<file path="config.mk">
export PLATFORM = ihp-sg13g2
export DESIGN_NAME = pattern_serializer
export DESIGN_NICKNAME = d
export VERILOG_FILES = /design/src/rtl/pattern_serializer_pkg.sv /design/src/rtl/pattern_serializer_wrap_counter.sv /design/src/rtl/pattern_serializer.sv
export SDC_FILE = /design/constraint.sdc
export NUM_CORES = 1
export LEC_CHECK = 0
export BUFFER_PORTS_ARGS = -buffer_cell sg13g2_buf_2
export CAP_MARGIN = 20
export CORE_MARGIN = 20
export CORE_UTILIZATION = 59
export DETAILED_ROUTE_END_ITERATION = 6
export PLACE_DENSITY_LB_ADDON = 0.1
export SETUP_SLACK_MARGIN = 0.4
export SLEW_MARGIN = 20
export SYNTH_ARGS = -nofsm -noshare
export SYNTH_HDL_FRONTEND = slang
export SYNTH_SLANG_ARGS = --single-unit
</file>
<file path="constraint.sdc">
create_clock -name clk -period 1.47 [get_ports clk]
set_input_delay 0.294 -clock clk [delete_from_list [all_inputs] [get_ports clk]]
set_output_delay 0.294 -clock clk [all_outputs]
set_load 0.01 [all_outputs]
</file>
<file path="src/rtl/pattern_serializer_pkg.sv">
// Shared types and default sizes for the pattern serializer and its benches.
package pattern_serializer_pkg;

  // Default maximum pattern length in bits.
  localparam int PAT_W_DEF = 8;
  // Default width of the repetition count.
  localparam int REP_W_DEF = 4;

  typedef enum logic [1:0] {
    IDLE,
    SEND,
    DONE
  } ser_state_t;

endpackage

</file>
<file path="src/rtl/pattern_serializer_wrap_counter.sv">
// Up-counter that wraps to zero when it steps past a runtime terminal value.
// Synchronous clear has priority over enable.
module wrap_counter #(
  parameter int W = 4
) (
  input  logic         clk,
  input  logic         reset,
  input  logic         en,
  input  logic         clr,
  input  logic [W-1:0] term,
  output logic [W-1:0] count,
  output logic         tc
);

  logic [W-1:0] count_q;
  logic [W-1:0] count_d;

  assign count = count_q;
  assign tc    = (count_q == term);

  // Next count: clear, wrap at terminal, or step by one when enabled.
  always_comb begin
    count_d = count_q;
    if (clr) begin
      count_d = '0;
    end else if (en) begin
      count_d = tc ? '0 : count_q + W'(1);
    end
  end

  // Count register.
  always_ff @(posedge clk or posedge reset) begin
    if (reset) begin
      count_q <= '0;
    end else begin
      count_q <= count_d;
    end
  end

endmodule

</file>
<file path="src/rtl/pattern_serializer.sv">
// Programmable serial bit-stream transmitter: sends pattern[len-1:0] MSB-first,
// reps times back-to-back (or continuously when reps is 0) until stopped.
module pattern_serializer
  import pattern_serializer_pkg::*;
#(
  parameter int PAT_W = PAT_W_DEF,
  parameter int REP_W = REP_W_DEF,
  parameter int LEN_W = $clog2(PAT_W + 1)
) (
  input  logic             clk,
  input  logic             reset,
  input  logic             start,
  input  logic [PAT_W-1:0] pattern,
  input  logic [LEN_W-1:0] len,
  input  logic [REP_W-1:0] reps,
  input  logic             stop,
  output logic             seq,
  output logic             seq_valid,
  output logic             busy,
  output logic             done
);

  ser_state_t       state_q, state_d;
  logic [PAT_W-1:0] pattern_q, pattern_d;
  logic [LEN_W-1:0] len_q, len_d;
  logic [REP_W-1:0] reps_q, reps_d;
  logic             seq_q, seq_d;
  logic             seq_valid_q, seq_valid_d;
  logic             busy_q, busy_d;
  logic             done_q, done_d;

  logic [LEN_W-1:0] len_clamped;
  logic             accept;
  logic             bit_en;
  logic             rep_en;
  logic [LEN_W-1:0] idx;
  logic [LEN_W-1:0] idx_nxt;
  logic             bit_tc;
  logic [REP_W-1:0] rep_cnt;
  logic             rep_tc;
  logic             last_rep;
  logic [PAT_W-1:0] src_pat;
  logic [LEN_W-1:0] src_sel;
  logic [PAT_W-1:0] bit_hit;
  logic             picked;
  logic             unused_ok;

  // Requests longer than the pattern register are truncated to its width.
  assign len_clamped = (len > LEN_W'(PAT_W)) ? LEN_W'(PAT_W) : len;
  assign accept      = (state_q == IDLE) && start && (len != '0);

  // Advance only while actually emitting bits; an abort freezes the counters.
  assign bit_en   = (state_q == SEND) && !stop;
  assign rep_en   = bit_en && bit_tc;
  assign last_rep = bit_tc && rep_tc && (reps_q != '0);

  // Bit index within the current repetition (index of the bit now on seq).
  wrap_counter #(
    .W (LEN_W)
  ) u_bit_cnt (
    .clk   (clk),
    .reset (reset),
    .en    (bit_en),
    .clr   (accept),
    .term  (len_q - LEN_W'(1)),
    .count (idx),
    .tc    (bit_tc)
  );

  // Repetition counter; wraps harmlessly in continuous mode (reps_q == 0).
  wrap_counter #(
    .W (REP_W)
  ) u_rep_cnt (
    .clk   (clk),
    .reset (reset),
    .en    (rep_en),
    .clr   (accept),
    .term  (reps_q - REP_W'(1)),
    .count (rep_cnt),
    .tc    (rep_tc)
  );

  // Only the terminal flag of the repetition counter drives decisions.
  assign unused_ok = ^rep_cnt;

  // Index of the bit that goes out next: the MSB of the new request on
  // acceptance, otherwise the following bit of the captured pattern.
  assign idx_nxt = bit_tc ? '0 : idx + LEN_W'(1);
  assign src_pat = accept ? pattern : pattern_q;
  assign src_sel = accept ? (len_clamped - LEN_W'(1))
                          : (len_q - LEN_W'(1) - idx_nxt);

  // One-hot bit select avoids an index wider than the pattern register.
  for (genvar gi = 0; gi < PAT_W; gi++) begin : g_pick
    assign bit_hit[gi] = src_pat[gi] & (src_sel == LEN_W'(gi));
  end
  assign picked = |bit_hit;

  // Next-state and next-output logic for the transmit FSM.
  always_comb begin
    state_d   = state_q;
    pattern_d = pattern_q;
    len_d     = len_q;
    reps_d    = reps_q;
    case (state_q)
      IDLE: begin
        if (accept) begin
          pattern_d = pattern;
          len_d     = len_clamped;
          reps_d    = reps;
          state_d   = SEND;
        end
      end
      SEND: begin
        if (stop || last_rep) begin
          state_d = DONE;
        end
      end
      DONE: begin
        state_d = IDLE;
      end
      default: begin
        state_d = IDLE;
      end
    endcase
    seq_valid_d = (state_d == SEND);
    seq_d       = seq_valid_d & picked;
    done_d      = (state_d == DONE);
    busy_d      = (state_d != IDLE);
  end

  // State, captured request and registered outputs.
  always_ff @(posedge clk or posedge reset) begin
    if (reset) begin
      state_q     <= IDLE;
      pattern_q   <= '0;
      len_q       <= '0;
      reps_q      <= '0;
      seq_q       <= 1'b0;
      seq_valid_q <= 1'b0;
      busy_q      <= 1'b0;
      done_q      <= 1'b0;
    end else begin
      state_q     <= state_d;
      pattern_q   <= pattern_d;
      len_q       <= len_d;
      reps_q      <= reps_d;
      seq_q       <= seq_d;
      seq_valid_q <= seq_valid_d;
      busy_q      <= busy_d;
      done_q      <= done_d;
    end
  end

  assign seq       = seq_q;
  assign seq_valid = seq_valid_q;
  assign busy      = busy_q;
  assign done      = done_q;

endmodule

</file>
<file path="ihp-sg13g2_excerpts/config.mk">
# Some lines of ihp-sg13g2/config.mk
# A value set with ?= is a default, which the design's own settings replace.
export DONT_USE_CELLS += \
sg13g2_lgcp_1 \
sg13g2_sighold \
sg13g2_slgcp_1 \
sg13g2_dfrbp_2
export CORE_MARGIN ?= 17.5
export PLACE_DENSITY ?= 0.65
export MIN_ROUTING_LAYER    ?= Metal2
export MAX_ROUTING_LAYER    ?= Metal5
</file>
<file path="ihp-sg13g2_excerpts/tech.lef">
# Some lines of ihp-sg13g2/lef/sg13g2_tech.lef
LAYER Metal2
  TYPE ROUTING ;
  DIRECTION VERTICAL ;
  PITCH 0.48 ;
  WIDTH 0.20 ;
END Metal2
LAYER Metal3
  TYPE ROUTING ;
  DIRECTION HORIZONTAL ;
  PITCH 0.42 ;
  WIDTH 0.20 ;
END Metal3
LAYER Metal4
  TYPE ROUTING ;
  DIRECTION VERTICAL ;
  PITCH 0.48 ;
  WIDTH 0.20 ;
END Metal4
LAYER Metal5
  TYPE ROUTING ;
  DIRECTION HORIZONTAL ;
  PITCH 0.42 ;
  WIDTH 0.20 ;
END Metal5
# Some lines of ihp-sg13g2/lef/sg13g2_stdcell.lef
SITE CoreSite
  CLASS CORE ;
  SIZE 0.48 BY 3.78 ;
END CoreSite
</file>
<file path="ihp-sg13g2_excerpts/setRC.tcl">
# Some lines of ihp-sg13g2/setRC.tcl
# Resistance in kohm and capacitance in pF, per um of wire. Final timing uses extracted values instead.
set_layer_rc -layer Metal2 -resistance 2.53519E-03 -capacitance 1.69121E-04
set_layer_rc -layer Metal3 -resistance 1.54329E-03 -capacitance 1.82832E-04
set_layer_rc -layer Metal4 -resistance 6.31424E-04 -capacitance 1.66454E-04
set_layer_rc -layer Metal5 -resistance 6.84051E-04 -capacitance 8.57431E-05
set_wire_rc -signal -resistance 2.07259E-03 -capacitance 1.73072E-04
set_wire_rc -clock -resistance 2.48603E-03 -capacitance 1.44812E-04
</file>
<file path="ihp-sg13g2_excerpts/cells.lib">
/* An excerpt, not the whole library; the values are those that the flow read. Cells: for some kinds
   of gate, the type with the most instances after synthesis of run 1. Some cells of the worst setup
   path after layout of run 1 are included. Delay tables are given for some arcs of that path. Other
   cells, attributes and tables are omitted. */
/* ihp-sg13g2/lib/sg13g2_stdcell_typ_1p20V_25C.lib */
library (sg13g2_stdcell_typ_1p20V_25C) {
  delay_model : table_lookup;
  capacitive_load_unit (1,pf);
  leakage_power_unit : "1pW";
  time_unit : "1ns";
  voltage_unit : "1V";
  nom_temperature : 25;
  nom_voltage : 1.2;
  operating_conditions (sg13g2_stdcell_typ_1p20V_25C) {
    process : 1;
    temperature : 25;
    voltage : 1.2;
  }
  lu_table_template (TIMING_DELAY_7x7ds1) {
    variable_1 : input_net_transition;
    variable_2 : total_output_net_capacitance;
  }
  cell (sg13g2_a21o_1) {
    area : 12.7008;
    cell_leakage_power : 158.296;
    pin (X) {
      direction : "output";
      function : "((A1*A2)+B1)";
    }
    pin (A1) {
      direction : "input";
      capacitance : 0.00271758;
      rise_capacitance : 0.00270998;
      fall_capacitance : 0.00272519;
    }
    pin (A2) {
      direction : "input";
      capacitance : 0.00280734;
      rise_capacitance : 0.00285139;
      fall_capacitance : 0.00276328;
    }
    pin (B1) {
      direction : "input";
      capacitance : 0.00263163;
      rise_capacitance : 0.00269596;
      fall_capacitance : 0.00256731;
    }
  }
  cell (sg13g2_dfrbpq_1) {
    area : 48.9888;
    cell_leakage_power : 510.516;
    pin (Q) {
      direction : "output";
      function : "IQ";
    }
    pin (CLK) {
      direction : "input";
      capacitance : 0.00276968;
      rise_capacitance : 0.00296935;
      fall_capacitance : 0.00253673;
    }
    pin (D) {
      direction : "input";
      capacitance : 0.00141962;
      rise_capacitance : 0.00140953;
      fall_capacitance : 0.00142972;
    }
    pin (RESET_B) {
      direction : "input";
      capacitance : 0.00508666;
      rise_capacitance : 0.00509659;
      fall_capacitance : 0.00507838;
    }
    ff (IQ,IQN) {
      clear : "RESET_B'";
      clocked_on : "CLK";
      next_state : "D";
    }
  }
  cell (sg13g2_nand2_1) {
    area : 7.2576;
    cell_leakage_power : 81.2456;
    pin (Y) {
      direction : "output";
      function : "!(A*B)";
    }
    pin (A) {
      direction : "input";
      capacitance : 0.00288593;
      rise_capacitance : 0.00292764;
      fall_capacitance : 0.00284422;
    }
    pin (B) {
      direction : "input";
      capacitance : 0.00297812;
      rise_capacitance : 0.00309603;
      fall_capacitance : 0.0028602;
    }
  }
  cell (sg13g2_nor2_1) {
    area : 7.2576;
    cell_leakage_power : 82.9235;
    pin (Y) {
      direction : "output";
      function : "!(A+B)";
    }
    pin (A) {
      direction : "input";
      capacitance : 0.00304068;
      rise_capacitance : 0.00301218;
      fall_capacitance : 0.00306918;
    }
    pin (B) {
      direction : "input";
      capacitance : 0.00291906;
      rise_capacitance : 0.00299277;
      fall_capacitance : 0.00284534;
    }
  }
  cell (sg13g2_nor2_2) {
    area : 10.8864;
    pin (Y) {
      direction : "output";
      function : "!(A+B)";
      timing () {
        related_pin : "A";
        timing_sense : negative_unate;
        timing_type : combinational;
        cell_rise (TIMING_DELAY_7x7ds1) {
          index_1 ("0.0186, 0.0966, 0.174, 0.3294, 0.6408, 1.263, 2.5074");
          index_2 ("0.001, 0.0234, 0.039, 0.0648, 0.108, 0.18, 0.3");
          values ( \
            "0.0393946, 0.106203, 0.15156, 0.226241, 0.351065, 0.55913, 0.905332", \
            "0.0627281, 0.136898, 0.183051, 0.258155, 0.383367, 0.591488, 0.938075", \
            "0.0745904, 0.16073, 0.209575, 0.286174, 0.411712, 0.620061, 0.966714", \
            "0.0886413, 0.198483, 0.254663, 0.338018, 0.468399, 0.678387, 1.02547", \
            "0.103554, 0.253653, 0.325128, 0.424193, 0.570256, 0.792368, 1.14477", \
            "0.12346, 0.326083, 0.422011, 0.551189, 0.728166, 0.984079, 1.36435", \
            "0.151259, 0.4223, 0.551574, 0.725507, 0.961217, 1.27751, 1.72753" \
          );
        }
      }
    }
    pin (A) {
      direction : "input";
      capacitance : 0.00580332;
      rise_capacitance : 0.0057576;
      fall_capacitance : 0.00584904;
    }
    pin (B) {
      direction : "input";
      capacitance : 0.00560432;
      rise_capacitance : 0.00575112;
      fall_capacitance : 0.00545751;
    }
  }
  cell (sg13g2_o21ai_1) {
    area : 9.072;
    cell_leakage_power : 126.64;
    pin (Y) {
      direction : "output";
      function : "!((A1+A2)*B1)";
    }
    pin (A1) {
      direction : "input";
      capacitance : 0.00337155;
      rise_capacitance : 0.00346418;
      fall_capacitance : 0.00327892;
    }
    pin (A2) {
      direction : "input";
      capacitance : 0.0033406;
      rise_capacitance : 0.00352754;
      fall_capacitance : 0.00315366;
    }
    pin (B1) {
      direction : "input";
      capacitance : 0.00320963;
      rise_capacitance : 0.00329962;
      fall_capacitance : 0.00311964;
    }
  }
  cell (sg13g2_xnor2_1) {
    area : 14.5152;
    pin (Y) {
      direction : "output";
      function : "!(A^B)";
      timing () {
        related_pin : "A";
        timing_sense : non_unate;
        timing_type : combinational;
        cell_rise (TIMING_DELAY_7x7ds1) {
          index_1 ("0.0186, 0.0966, 0.174, 0.3294, 0.6408, 1.263, 2.5074");
          index_2 ("0.001, 0.0234, 0.039, 0.0648, 0.108, 0.18, 0.3");
          values ( \
            "0.0543961, 0.186415, 0.276347, 0.425112, 0.673708, 1.0878, 1.77715", \
            "0.0819378, 0.218583, 0.308879, 0.457737, 0.706543, 1.12047, 1.81123", \
            "0.0990472, 0.246367, 0.337443, 0.486359, 0.735361, 1.15033, 1.8393", \
            "0.12188, 0.295512, 0.392438, 0.544284, 0.793939, 1.20834, 1.89846", \
            "0.150674, 0.374493, 0.486539, 0.652652, 0.911142, 1.32857, 2.01918", \
            "0.186094, 0.487448, 0.627663, 0.825129, 1.11529, 1.55645, 2.25615", \
            "0.232454, 0.638056, 0.827124, 1.08221, 1.43543, 1.94333, 2.70026" \
          );
        }
      }
    }
    pin (A) {
      direction : "input";
      capacitance : 0.00562179;
      rise_capacitance : 0.00565498;
      fall_capacitance : 0.0055886;
    }
    pin (B) {
      direction : "input";
      capacitance : 0.00508831;
      rise_capacitance : 0.00510961;
      fall_capacitance : 0.00506701;
    }
  }
}
</file>
### The excerpt's cells in the synthesized netlist of run 1

Cells by type:

| library cell | number | total area (um^2) |
|---|---|---|
| o21ai_1 | 31 | 281.2 |
| dfrbpq_1 | 28 | 1371.7 |
| nand2_1 | 23 | 166.9 |
| nor2_1 | 17 | 123.4 |
| a21o_1 | 13 | 165.1 |
| xnor2_1 | 10 | 145.2 |
| nor2_2 | 2 | 21.8 |
| other types (28) | 126 | 1384.3 |
| all cells | 250 | 3659.5 |

### Cell delays on the worst setup path of the routed design of run 1

With extracted wires. A load is pins plus wire; the timer also models wire resistance, so a delay can differ from the table's value at that load.

| launch | value |
|---|---|
| path kind | register to register |
| launch clock arrival | 0.2023 ns |

Arc by arc:

| library cell | arc | transitions | wire delay to the input (ns) | input transition (ns) | fanout | load capacitance (pF) | arc delay (ns) |
|---|---|---|---|---|---|---|---|
| dfrbpq_2 | CLK to Q | rise to rise | 0.0000 | 0.0547 | 2 | 0.0148 | 0.2064 |
| xnor2_1 | A to Y | rise to rise | 0.0003 | 0.0433 | 4 | 0.0157 | 0.1505 |
| buf_1 | A to X | rise to rise | 0.0002 | 0.1545 | 1 | 0.0092 | 0.1229 |
| nor4_2 | D to Y | rise to fall | 0.0002 | 0.0496 | 1 | 0.0051 | 0.0386 |
| a221oi_1 | C1 to Y | fall to rise | 0.0001 | 0.0379 | 2 | 0.0068 | 0.1113 |
| buf_2 | A to X | rise to rise | 0.0000 | 0.1539 | 2 | 0.0074 | 0.1216 |
| o21ai_1 | A2 to Y | rise to fall | 0.0001 | 0.0327 | 1 | 0.0135 | 0.0973 |
| a21oi_2 | A1 to Y | fall to rise | 0.0003 | 0.0970 | 1 | 0.0132 | 0.1055 |
| mux4_1 | S0 to X | rise to fall | 0.0002 | 0.0806 | 1 | 0.0084 | 0.2528 |
| nor2_2 | A to Y | fall to rise | 0.0001 | 0.0531 | 1 | 0.0026 | 0.0549 |

| end of the path | value |
|---|---|
| arrival | 1.4655 ns |
| data required time | 1.5548 ns |
| setup slack | 0.0893 ns |

==> summary.txt, run 1 <==
Setup crit start: u_bit_cnt.count[2]$_DFFE_PP0P_
Max Freq: 724.3 MHz
Rel. slew slack: 86.36%
Final worst clock skew: 0.004711 ns
Fin. Hold Viols: 0
Routed WL per cell: 23.22 microns
Hold_buf cts: 0
Least-Margin Pin Slew: 0.3420 ns
Final nets: 351
Non-Filler Instances: 332
Largest net degree at the start of global routing: 9
Power per cell area: 884.2 mW/mm^2
Total GRT Usage: 7.504%
Clock Path Buffers: 2
Flop2flop setup slack: 0.09 ns
Final setup viols: 0
Fin crit period: 1.381 ns
Metal2 WL: 3.934 mm
Seq/Total Area, Yosys: 37.48%
Data arrival time of the critical path: 1.47 ns
Synthesized area: 0.003660 sq mm
CTS tree: built
Placed cell area: 0.003981 sq mm
Total gr overflow: 0
Max-fanout violation count: 0
Syn Area/Cell: 14.64 sq um
GP Congestion: 0.5072
Vias in the first global route: 1979
LEAKAGE: 0.1189 uW
Via count: 2121
Commonest non-fill, non-tap cells in the layout: buf_1 (46), buf_2 (37), o21ai_1 (31)
Die Area: 0.01410 sq mm
CP endpoint kind: flip-flop
Core area: 0.005915 sq mm
Die W: 118.8 microns
Die Span Y: 118.8 microns
Global-route wire length before repair: 11.96 mm
CTS Root Buffer Type: buf_4
Synthesis Warnings: 1
DRC: 0
Unrepaired setup endpoints after global routing: yes
Synth-to-Final Area Change: 22.11%
Clk Latency, worst-skew pair: 0.20 ns
Slew Viols, Final: 0
WP data required: 1.55 ns
Final Cycle Share: 93.93%
Reg-to-Reg End: seq$_DFF_PP0_
H-tree depth: 2
Outcome: finished clean
Clk sink count: 28
Commonest non-fill, non-tap cell in the layout: buf_1
CTS buffer count: 5
Proportion of layout cells with a drive suffix above 1: 22.89%
# rows: 20
Startpoint Class: flip-flop
Length of the first detailed-routing pass in iterations: 4
Num tapcells: 0
Worst setup endpoint: seq$_DFF_PP0_
Final non-filler cell area: 0.004469 sq mm
Setup CP Type: reg2reg
Routed vias/inst: 6.389
Syn_nets: 270
Top-level port count: 24
Number of diodes: 0
Max Fanout on Critical Path: 4
Worst r2r path cells: 9
Port Buffer Count: 23
Syn Inst Count: 250
Max_cap viols: 0
Library cells used by synthesis: 35
Final WL: 7.710 mm
Antenna violations before repair: 0
Post-DRT Antenna Nets: 0
Initial DRC count: 86
DP HPWL: 5.752 mm
Routed wl Metal4: 545 microns
RR Startpoint: u_bit_cnt.count[2]$_DFFE_PP0P_
Min-delay worst type: in2reg
Synth Register Bits: 28
VDD IR max: 10.95 mV
Initial core utilization: 61.87%
DR WL Metal3: 3.229 mm
Placed cell count: 293
Reg clk slew, reported paths: 0.05 ns
==> area by class of cell <==
cell class	instances	area, sq um
clock buffer	8	94.35
fill	274	1446
inverter	12	65.32
multi-input combinational	197	2128
sequential	28	1386
timing repair buffer	87	794.7
==> stage by stage <==
stage | power, uW | utilization (%) | setup slack, ns | hold WS, ns | TNS, ns
after CTS | 3758 | 72.76 | 0.1205 | 0.2590 | 0
after global placement | 3215 | 67.30 | 0.05170 | 0.2895 | 0
after global routing | 4170 | 75.55 | 0.03311 | 0.2573 | 0
after detailed placement | 3268 | 67.30 | -0.01999 | 0.2926 | -0.01999
after floorplan | 2915 | - | 0.1644 | 0.2649 | 0
final | 3951 | 75.55 | 0.08928 | 0.2729 | 0
==> power breakdown <==
group	total, uW	internal [uW]	switching, uW
Sequential	1630	1460	176
Clock	323	149	174
Combinational	2000	963	1030
==> worst min-delay path by stage <==
stage,start,endpoint,slack [ns],cells after the start
after floorplan,pattern_q[0]$_DFFE_PP0P_,pattern_q[0]$_DFFE_PP0P_,0.26,2
after global placement,u_rep_cnt.count[2]$_DFFE_PP0P_,u_rep_cnt.count[2]$_DFFE_PP0P_,0.29,2
after detailed placement,pattern_q[5]$_DFFE_PP0P_,pattern_q[5]$_DFFE_PP0P_,0.29,2
after CTS,stop,done$_DFF_PP0_,0.26,3
after global routing,stop,done$_DFF_PP0_,0.26,3
final,stop,done$_DFF_PP0_,0.27,3
==> what timing repair did <==
item / CTS / global route
pin swaps: 21 / 13
setup buffers: 23 / 8
resized for setup: 12 / 18
endpoints found under the setup margin: 23 / 21
gates cloned: 0 / 0
==> cell families (layout without fill, tap and decap cells) <==
group	count (synthesis)	count (layout)	share of synthesized area, %
simple gates	110	110	27.42
compound gates	66	66	18.84
flops	28	28	37.48
buf+inv	25	107	6.594
xor+xnor	13	13	5.156
mux	8	8	4.512
==> synth_stat cells <==
| library cell | number | area, sq um |
|---|---|---|
| o21ai_1 | 31 | 281.2 |
| dfrbpq_1 | 28 | 1372 |
| nand2_1 | 23 | 166.9 |
| nor2_1 | 17 | 123.4 |
| a21o_1 | 13 | 165.1 |
| a21oi_1 | 12 | 108.9 |
| and2_1 | 12 | 108.9 |
| inv_1 | 12 | 65.32 |
| nand3_1 | 12 | 108.9 |
| xnor2_1 | 10 | 145.2 |
| nand2b_1 | 8 | 72.58 |
| nor4_1 | 8 | 87.09 |
| mux2_1 | 7 | 127.0 |
| nor3_1 | 6 | 54.43 |
| a221oi_1 | 5 | 72.58 |
| buf_1 | 5 | 36.29 |
| nand3b_1 | 4 | 50.80 |
| or2_1 | 4 | 36.29 |
| a22oi_1 | 3 | 32.55 |
| buf_2 | 3 | 27.22 |
| buf_4 | 3 | 43.55 |
| nor2b_1 | 3 | 27.22 |
| xor2_1 | 3 | 43.55 |
| a21oi_2 | 2 | 29.03 |
| and3_1 | 2 | 25.40 |
| nand4_1 | 2 | 21.77 |
| nor2_2 | 2 | 21.77 |
| nor3_2 | 2 | 32.66 |
| or3_1 | 2 | 25.40 |
| and4_1 | 1 | 14.52 |
| buf_16 | 1 | 45.36 |
| buf_8 | 1 | 23.59 |
| mux4_1 | 1 | 38.10 |
| nand2_2 | 1 | 10.89 |
| or4_1 | 1 | 14.52 |
==> critical path: stages, from the launching register on <==
cell	delay (ns)
dfrbpq_2	0.21
xnor2_1	0.15
buf_1	0.12
nor4_2	0.04
a221oi_1	0.11
buf_2	0.12
o21ai_1	0.10
a21oi_2	0.11
mux4_1	0.25
nor2_2	0.05
==> registers in the layout (all words and copies together) (netlist names) <==
signal and cells:
pattern_q 8, len_q 4, reps_q 4, u_bit_cnt.count 4, u_rep_cnt.count 4, busy 1
done 1, seq 1, seq_valid 1
==> metal layers <==
layer   global-route usage [%]  vias to the layer above  share of wire (%)
Metal1                       -                     1068                  -
Metal2                   19.59                      966                 51
Metal3                   11.40                       87                 42
Metal4                  0.1022                        0                7.1
Metal5                       0                        -                  0
No activity file was read; power rests on OpenSTA's default activity.
==> run 2: changes to the inputs <==
--- a/constraint.sdc
+++ b/constraint.sdc
@@ -3,2 +3,2 @@
 set_output_delay 0.294 -clock clk [all_outputs]
-set_load 0.01 [all_outputs]
+set_load 0.1 [all_outputs]
==> summary.txt, run 2 (synthesized netlist as in run 1, its figures left out) <==
Power per cell area: 913.9 mW/mm^2 (+3.4%)
Outcome: finished clean
Length of the first detailed-routing pass in iterations: 4 (unchanged)
Core area: 0.005915 sq mm (unchanged)
Initial core utilization: 61.87% (unchanged)
Final nets: 339 (-3.4%)
CP cell instances: buf_2 -> nor2_1 -> a22oi_1 -> nand3_1 -> buf_1 -> nor4_1 -> nor3_1 -> mux4_1 -> nor2_2
Die Area: 0.01410 sq mm (unchanged)
Final Cycle Share: 91.32% (-2.6 points)
Hold WS: 0.2747 ns (+0.001722 ns)
Die Span Y: 118.8 microns (unchanged)
H-tree depth: 2 (unchanged)
Data arrival time of the critical path: 1.43 ns (-0.04 ns)
Final setup viols: 0 (unchanged)
Via count: 1969 (-7.2%)
Max Fanout on Critical Path: 7 (+3)
Clk Latency, worst-skew pair: 0.20 ns (about the same)
CTS Root Buffer Type: buf_4
Fin util: 73.31% (-2.2 points)
Max Freq: 744.9 MHz (+2.9%)
GP Congestion: 0.5254 (+3.6%)
Min-delay worst type: in2reg
Setup_tns: 0 ns (unchanged)
Die W: 118.8 microns (unchanged)
LEAKAGE: 0.1230 uW (+3.5%)
Reg clk slew, reported paths: 0.06 ns (about the same)
Total GRT Usage: 7.131% (-0.37 points)
Initial DRC count: 132 (+53%)
Area of the multi-input gates: 0.002107 sq mm (-1.0%)
Commonest non-fill, non-tap cell in the layout: buf_2
Num tapcells: 0 (unchanged)
Max reg flops: 8 (unchanged)
Max-fanout violation count: 0 (unchanged)
Routed vias/inst: 6.153 (-3.7%)
CTS tree: built
Port Buffer Count: 23 (unchanged)
Rel. slew slack: 90.46% (+4.1 points)
Clk sink count: 28 (unchanged)
DRC: 0 (unchanged)
Setup CP Type: reg2reg
Post-DRT Antenna Nets: 0 (unchanged)
CTS buffer count: 5 (unchanged)
Number of diodes: 0 (unchanged)
Final worst clock skew: 0.007950 ns (+0.003239 ns)
Clock Path Buffers: 2 (unchanged)
Routed WL per cell: 22.03 microns (-5.2%)
DP HPWL: 5.513 mm (-4.1%)
CP endpoint kind: flip-flop
Sequential cell area: 0.001386 sq mm (unchanged)
Final WL: 7.048 mm (-8.6%)
Filler cells: 293 (+6.9%)
Proportion of layout cells with a drive suffix above 1: 22.19% (-0.70 points)
Reg with most FFs: pattern_q
Vias in the first global route: 1972 (-0.35%)
Unrepaired setup endpoints after global routing: yes
Fin. Hold Viols: 0 (unchanged)
Top-level port count: 24 (unchanged)
Commonest non-fill, non-tap cells in the layout: buf_2 (37), buf_1 (36), o21ai_1 (31)
Least-Margin Pin Slew: 0.2393 ns (-0.1027 ns)
Startpoint Class: flip-flop
WP data required: 1.56 ns (about the same)
VDD IR max: 6.818 mV (-38%)
Slew Viols, Final: 0 (unchanged)
Antenna violations before repair: 0 (unchanged)
Fin crit period: 1.342 ns (-0.03833 ns)
Synth-to-Final Area Change: 18.49%
Total gr overflow: 0 (unchanged)
Global-route wire length before repair: 11.57 mm (-3.3%)
Largest net degree at the start of global routing: 9 (unchanged)
CP max stage delay: 0.24 ns (about the same)
Max_cap viols: 0 (unchanged)
Slowest-stage cell, CP: dfrbpq_2
# rows: 20 (unchanged)
-- run 2: changes by cell type in the layout (fill, tap and decap cells not counted), sizes merged --
cell  before  now
buf       95   83
-- run 2: power breakdown --
part / total [uW] / internal [uW] / switching, uW
clock: 320 / 149 / 171
sequential: 1620 / 1460 / 168
combinational: 2020 / 941 / 1080
-- run 2: per-layer routing --
layer / wire length, microns / track usage (%) / up-vias
Metal5: 0 / 0 / -
Metal2: 3674 / 18.09 / 889
Metal4: 202 / 0 / 0
Metal1: - / - / 1036
Metal3: 3171 / 11.30 / 44
-- run 2: worst paths after layout --
path                       depth (start not counted)                       end  slack (ns)                            from
setup / recovery                                   9             seq$_DFF_PP0_        0.13  u_bit_cnt.count[1]$_DFFE_PP0P_
hold / removal                                     3            done$_DFF_PP0_        0.27                            stop
max in group asynchronous                          3  pattern_q[4]$_DFFE_PP0P_        0.73                           reset
min in group asynchronous                          2     reps_q[3]$_DFFE_PP0P_        0.44                           reset
setup reg to reg                                   9             seq$_DFF_PP0_        0.13  u_bit_cnt.count[1]$_DFFE_PP0P_
hold reg to reg                                    2  pattern_q[5]$_DFFE_PP0P_        0.30        pattern_q[5]$_DFFE_PP0P_
-- run 2: metrics by stage --
step                      cells  worst slack [ns]  instance area (sq um)  power [uW]
final                       320            0.1276                   4336        3963
after global routing        320           0.05298                   4336        4206
after CTS                   318            0.1478                   4258        3841
after detailed placement    296           0.01245                   4003        3387
after global placement      296           0.03581                   4003        3348
after floorplan             250            0.1635                   3701        3034
-- run 2: layout make-up --
cell class	count	area share (%)
inverters	12	1.506
clock buffers	8	2.176
multi-input cells	197	48.58
flip-flops and latches	28	31.97
repair buffers	75	15.77
-- run 2: critical path, delay by kind of cell, from the launching register on --
kind,cells,cell delay (ns)
flops,1,0.24
simple gates,5,0.44
mux,1,0.20
compound gates,1,0.10
buf+inv,2,0.25
-- run 2: repair_timing --
action	CTS	global route
setup endpoints to repair	21	19
pin swaps	12	5
setup buffers	14	2
hold buffers	0	0
gates resized for setup	14	8
==> run 3: changes to the inputs <==
- BUFFER_PORTS_ARGS: -buffer_cell sg13g2_buf_2 -> unset
- CORE_UTILIZATION: 59 -> 60
- DONT_BUFFER_PORTS: unset -> 1
==> summary.txt, run 3 (synthesized netlist as in run 1, its figures left out) <==
CTS buffer count: 5 (unchanged)
DP HPWL: 5.702 mm (+3.4%)
Sequential cell area: 0.001388 sq mm (+0.13%)
Filler cells: 246 (-16%)
Setup CP Type: reg2reg
Die Span Y: 118.1 microns (-0.55%)
Antenna violations before repair: 0 (unchanged)
Clk pwr share: 7.3% (-0.8 points)
Hold WS: 0.1943 ns (-0.08037 ns)
Slew Viols, Final: 0 (unchanged)
Routed WL per cell: 25.13 microns (+14%)
Total GRT Usage: 7.369% (+0.24 points)
Clk sink count: 28 (unchanged)
Post-DRT Antenna Nets: 0 (unchanged)
Area of the multi-input gates: 0.002143 sq mm (+1.7%)
Crit path buf inv count: 2 (unchanged)
Fin. Hold Viols: 0 (unchanged)
Final WL: 7.640 mm (+8.4%)
Core area: 0.005585 sq mm (-5.6%)
Initial DRC count: 126 (-4.5%)
Proportion of layout cells with a drive suffix above 1: 17.76% (-4.4 points)
Commonest non-fill, non-tap cell in the layout: buf_1
Via count: 2020 (+2.6%)
Commonest non-fill, non-tap cells in the layout: buf_1 (42), o21ai_1 (31), nand2_1 (22)
Final worst slack: 0.1238 ns (-0.003816 ns)
Outcome: finished clean
Clock Path Buffers: 2 (unchanged)
Placed cell count: 268 (-9.5%)
Global-route wire length before repair: 11.74 mm (+1.4%)
Final nets: 325 (-4.1%)
Data arrival time of the critical path: 1.43 ns (about the same)
Rel. slew slack: 82.69% (-7.8 points)
CP max stage delay: 0.25 ns (about the same)
DRC: 0 (unchanged)
Die W: 118.1 microns (-0.55%)
Placed cell area: 0.003783 sq mm (-5.5%)
Routed vias/inst: 6.645 (+8.0%)
Port Buffer Count: 0 (-100%)
Unrepaired setup endpoints after global routing: yes
Top-level port count: 24 (unchanged)
Max reg flops: 8 (unchanged)
LEAKAGE: 0.1110 uW (-9.8%)
Length of the first detailed-routing pass in iterations: 4 (unchanged)
Max_cap viols: 0 (unchanged)
Final worst clock skew: 0.005916 ns (-0.002033 ns)
Reg with most FFs: pattern_q
Num tapcells: 0 (unchanged)
Final non-filler cell area: 0.004258 sq mm (-1.8%)
Initial core utilization: 65.53% (+3.7 points)
Max Freq: 742.8 MHz (-0.28%)
Total gr overflow: 0 (unchanged)
Fin crit period: 1.346 ns (+0.003816 ns)
Min-delay worst type: in2reg
WP data required: 1.55 ns (about the same)
# rows: 19 (-5.0%)
CP endpoint kind: flip-flop
H-tree depth: 2 (unchanged)
Switching Share: 36.56% (+0.78 points)
Vias in the first global route: 1918 (-2.7%)
CTS Root Buffer Type: buf_4
Largest net degree at the start of global routing: 9 (unchanged)
Comb pwr share: 51.6% (+0.6 points)
Number of diodes: 0 (unchanged)
Die Area: 0.01395 sq mm (-1.1%)
Synth-to-Final Area Change: 16.36%
Max Fanout on Critical Path: 6 (-1)
Pwr Total: 4096 uW (+3.3%)
GP Congestion: 0.5139 (-2.2%)
Startpoint Class: flip-flop
CTS tree: built
CP cell instances: xnor2_1 -> buf_1 -> nor4_2 -> a221oi_1 -> buf_2 -> o21ai_1 -> a21oi_2 -> mux4_1 -> nor2_2
Non-Filler Instances: 304 (-5.0%)
VDD IR max: 7.376 mV (+8.2%)
Sequential power share: 41.1% (about the same)
CP delay by family, top: compound AO/OA/AOI/OAI gates
Power per cell area: 961.8 mW/mm^2 (+5.2%)
Final setup viols: 0 (unchanged)
Internal power: 2598 uW (+2.1%)
Max-fanout violation count: 0 (unchanged)
Final Cycle Share: 91.58% (+0.26 points)
Reg clk slew, reported paths: 0.05 ns (about the same)
Pre-CTS setup slack: -0.02889 ns (-0.04134 ns)
Clk Latency, worst-skew pair: 0.20 ns (about the same)
Least-Margin Pin Slew: 0.4340 ns (+0.1947 ns)
Sw Pwr: 1497 uW (+5.6%)
Slowest-stage cell, CP: mux4_1
run 3: cell count changes in the layout (fill, tap and decap cells not counted), sizes merged:
cell / delta
buf: -16
run 3: cell type report:
class,instances,area share [%]
sequential,28,32.59
timing repair buffer,61,13.68
inverter,12,1.534
clock buffer,6,1.875
multi-input combinational,197,50.32
run 3: repair_timing:
item / CTS / global route
hold endpoints to repair: 0 / 0
setup buffers: 21 / 9
gates resized for setup: 17 / 13
hold buffers: 0 / 0
cloned: 0 / 0
endpoints found under the setup margin: 16 / 18
pin swaps: 21 / 15
run 3: through the flow:
stage | TNS [ns] | utilization, %
finish | 0 | 76.25
global placement | 0 | 67.74
detailed placement | -0.02889 | 67.74
global route | 0 | 76.25
floorplan | 0 | -
CTS | 0 | 73.65
run 3: layer usage:
metal	part of all wire [%]	track usage, %	wire length (microns)	vias up
Metal5	0.013	0	1	-
Metal4	7.9	0.4437	605	2
Metal3	40	11.07	3092	103
Metal2	52	19.04	3940	904
Metal1	-	-	-	1011
run 3: worst paths after layout:
check | startpoint | end | slack (ns) | cells past startpoint
worst max register to register | u_bit_cnt.count[2]$_DFFE_PP0P_ | seq$_DFF_PP0_ | 0.12 | 9
max in group asynchronous | reset | done$_DFF_PP0_ | 0.78 | 2
min in group asynchronous | reset | len_q[2]$_DFFE_PP0P_ | 0.40 | 1
worst max-delay path | u_bit_cnt.count[2]$_DFFE_PP0P_ | seq$_DFF_PP0_ | 0.12 | 9
worst min-delay path | stop | done$_DFF_PP0_ | 0.19 | 2
worst min register to register | pattern_q[5]$_DFFE_PP0P_ | pattern_q[5]$_DFFE_PP0P_ | 0.29 | 2
run 3: worst register-to-register path: stages (launching register included):
cell	delay, ns
dfrbpq_2	0.20
xnor2_1	0.15
buf_1	0.12
nor4_2	0.03
a221oi_1	0.09
buf_2	0.15
o21ai_1	0.09
a21oi_2	0.10
mux4_1	0.25
nor2_2	0.04
run 3: power by group through the flow:
stage	logic [uW]	clock network [uW]	registers, uW
finish	2110	298	1680
global route	2280	324	1710
CTS	1960	299	1680
detailed placement	1700	0	1700
global placement	1610	0	1690
floorplan	1340	0	1700
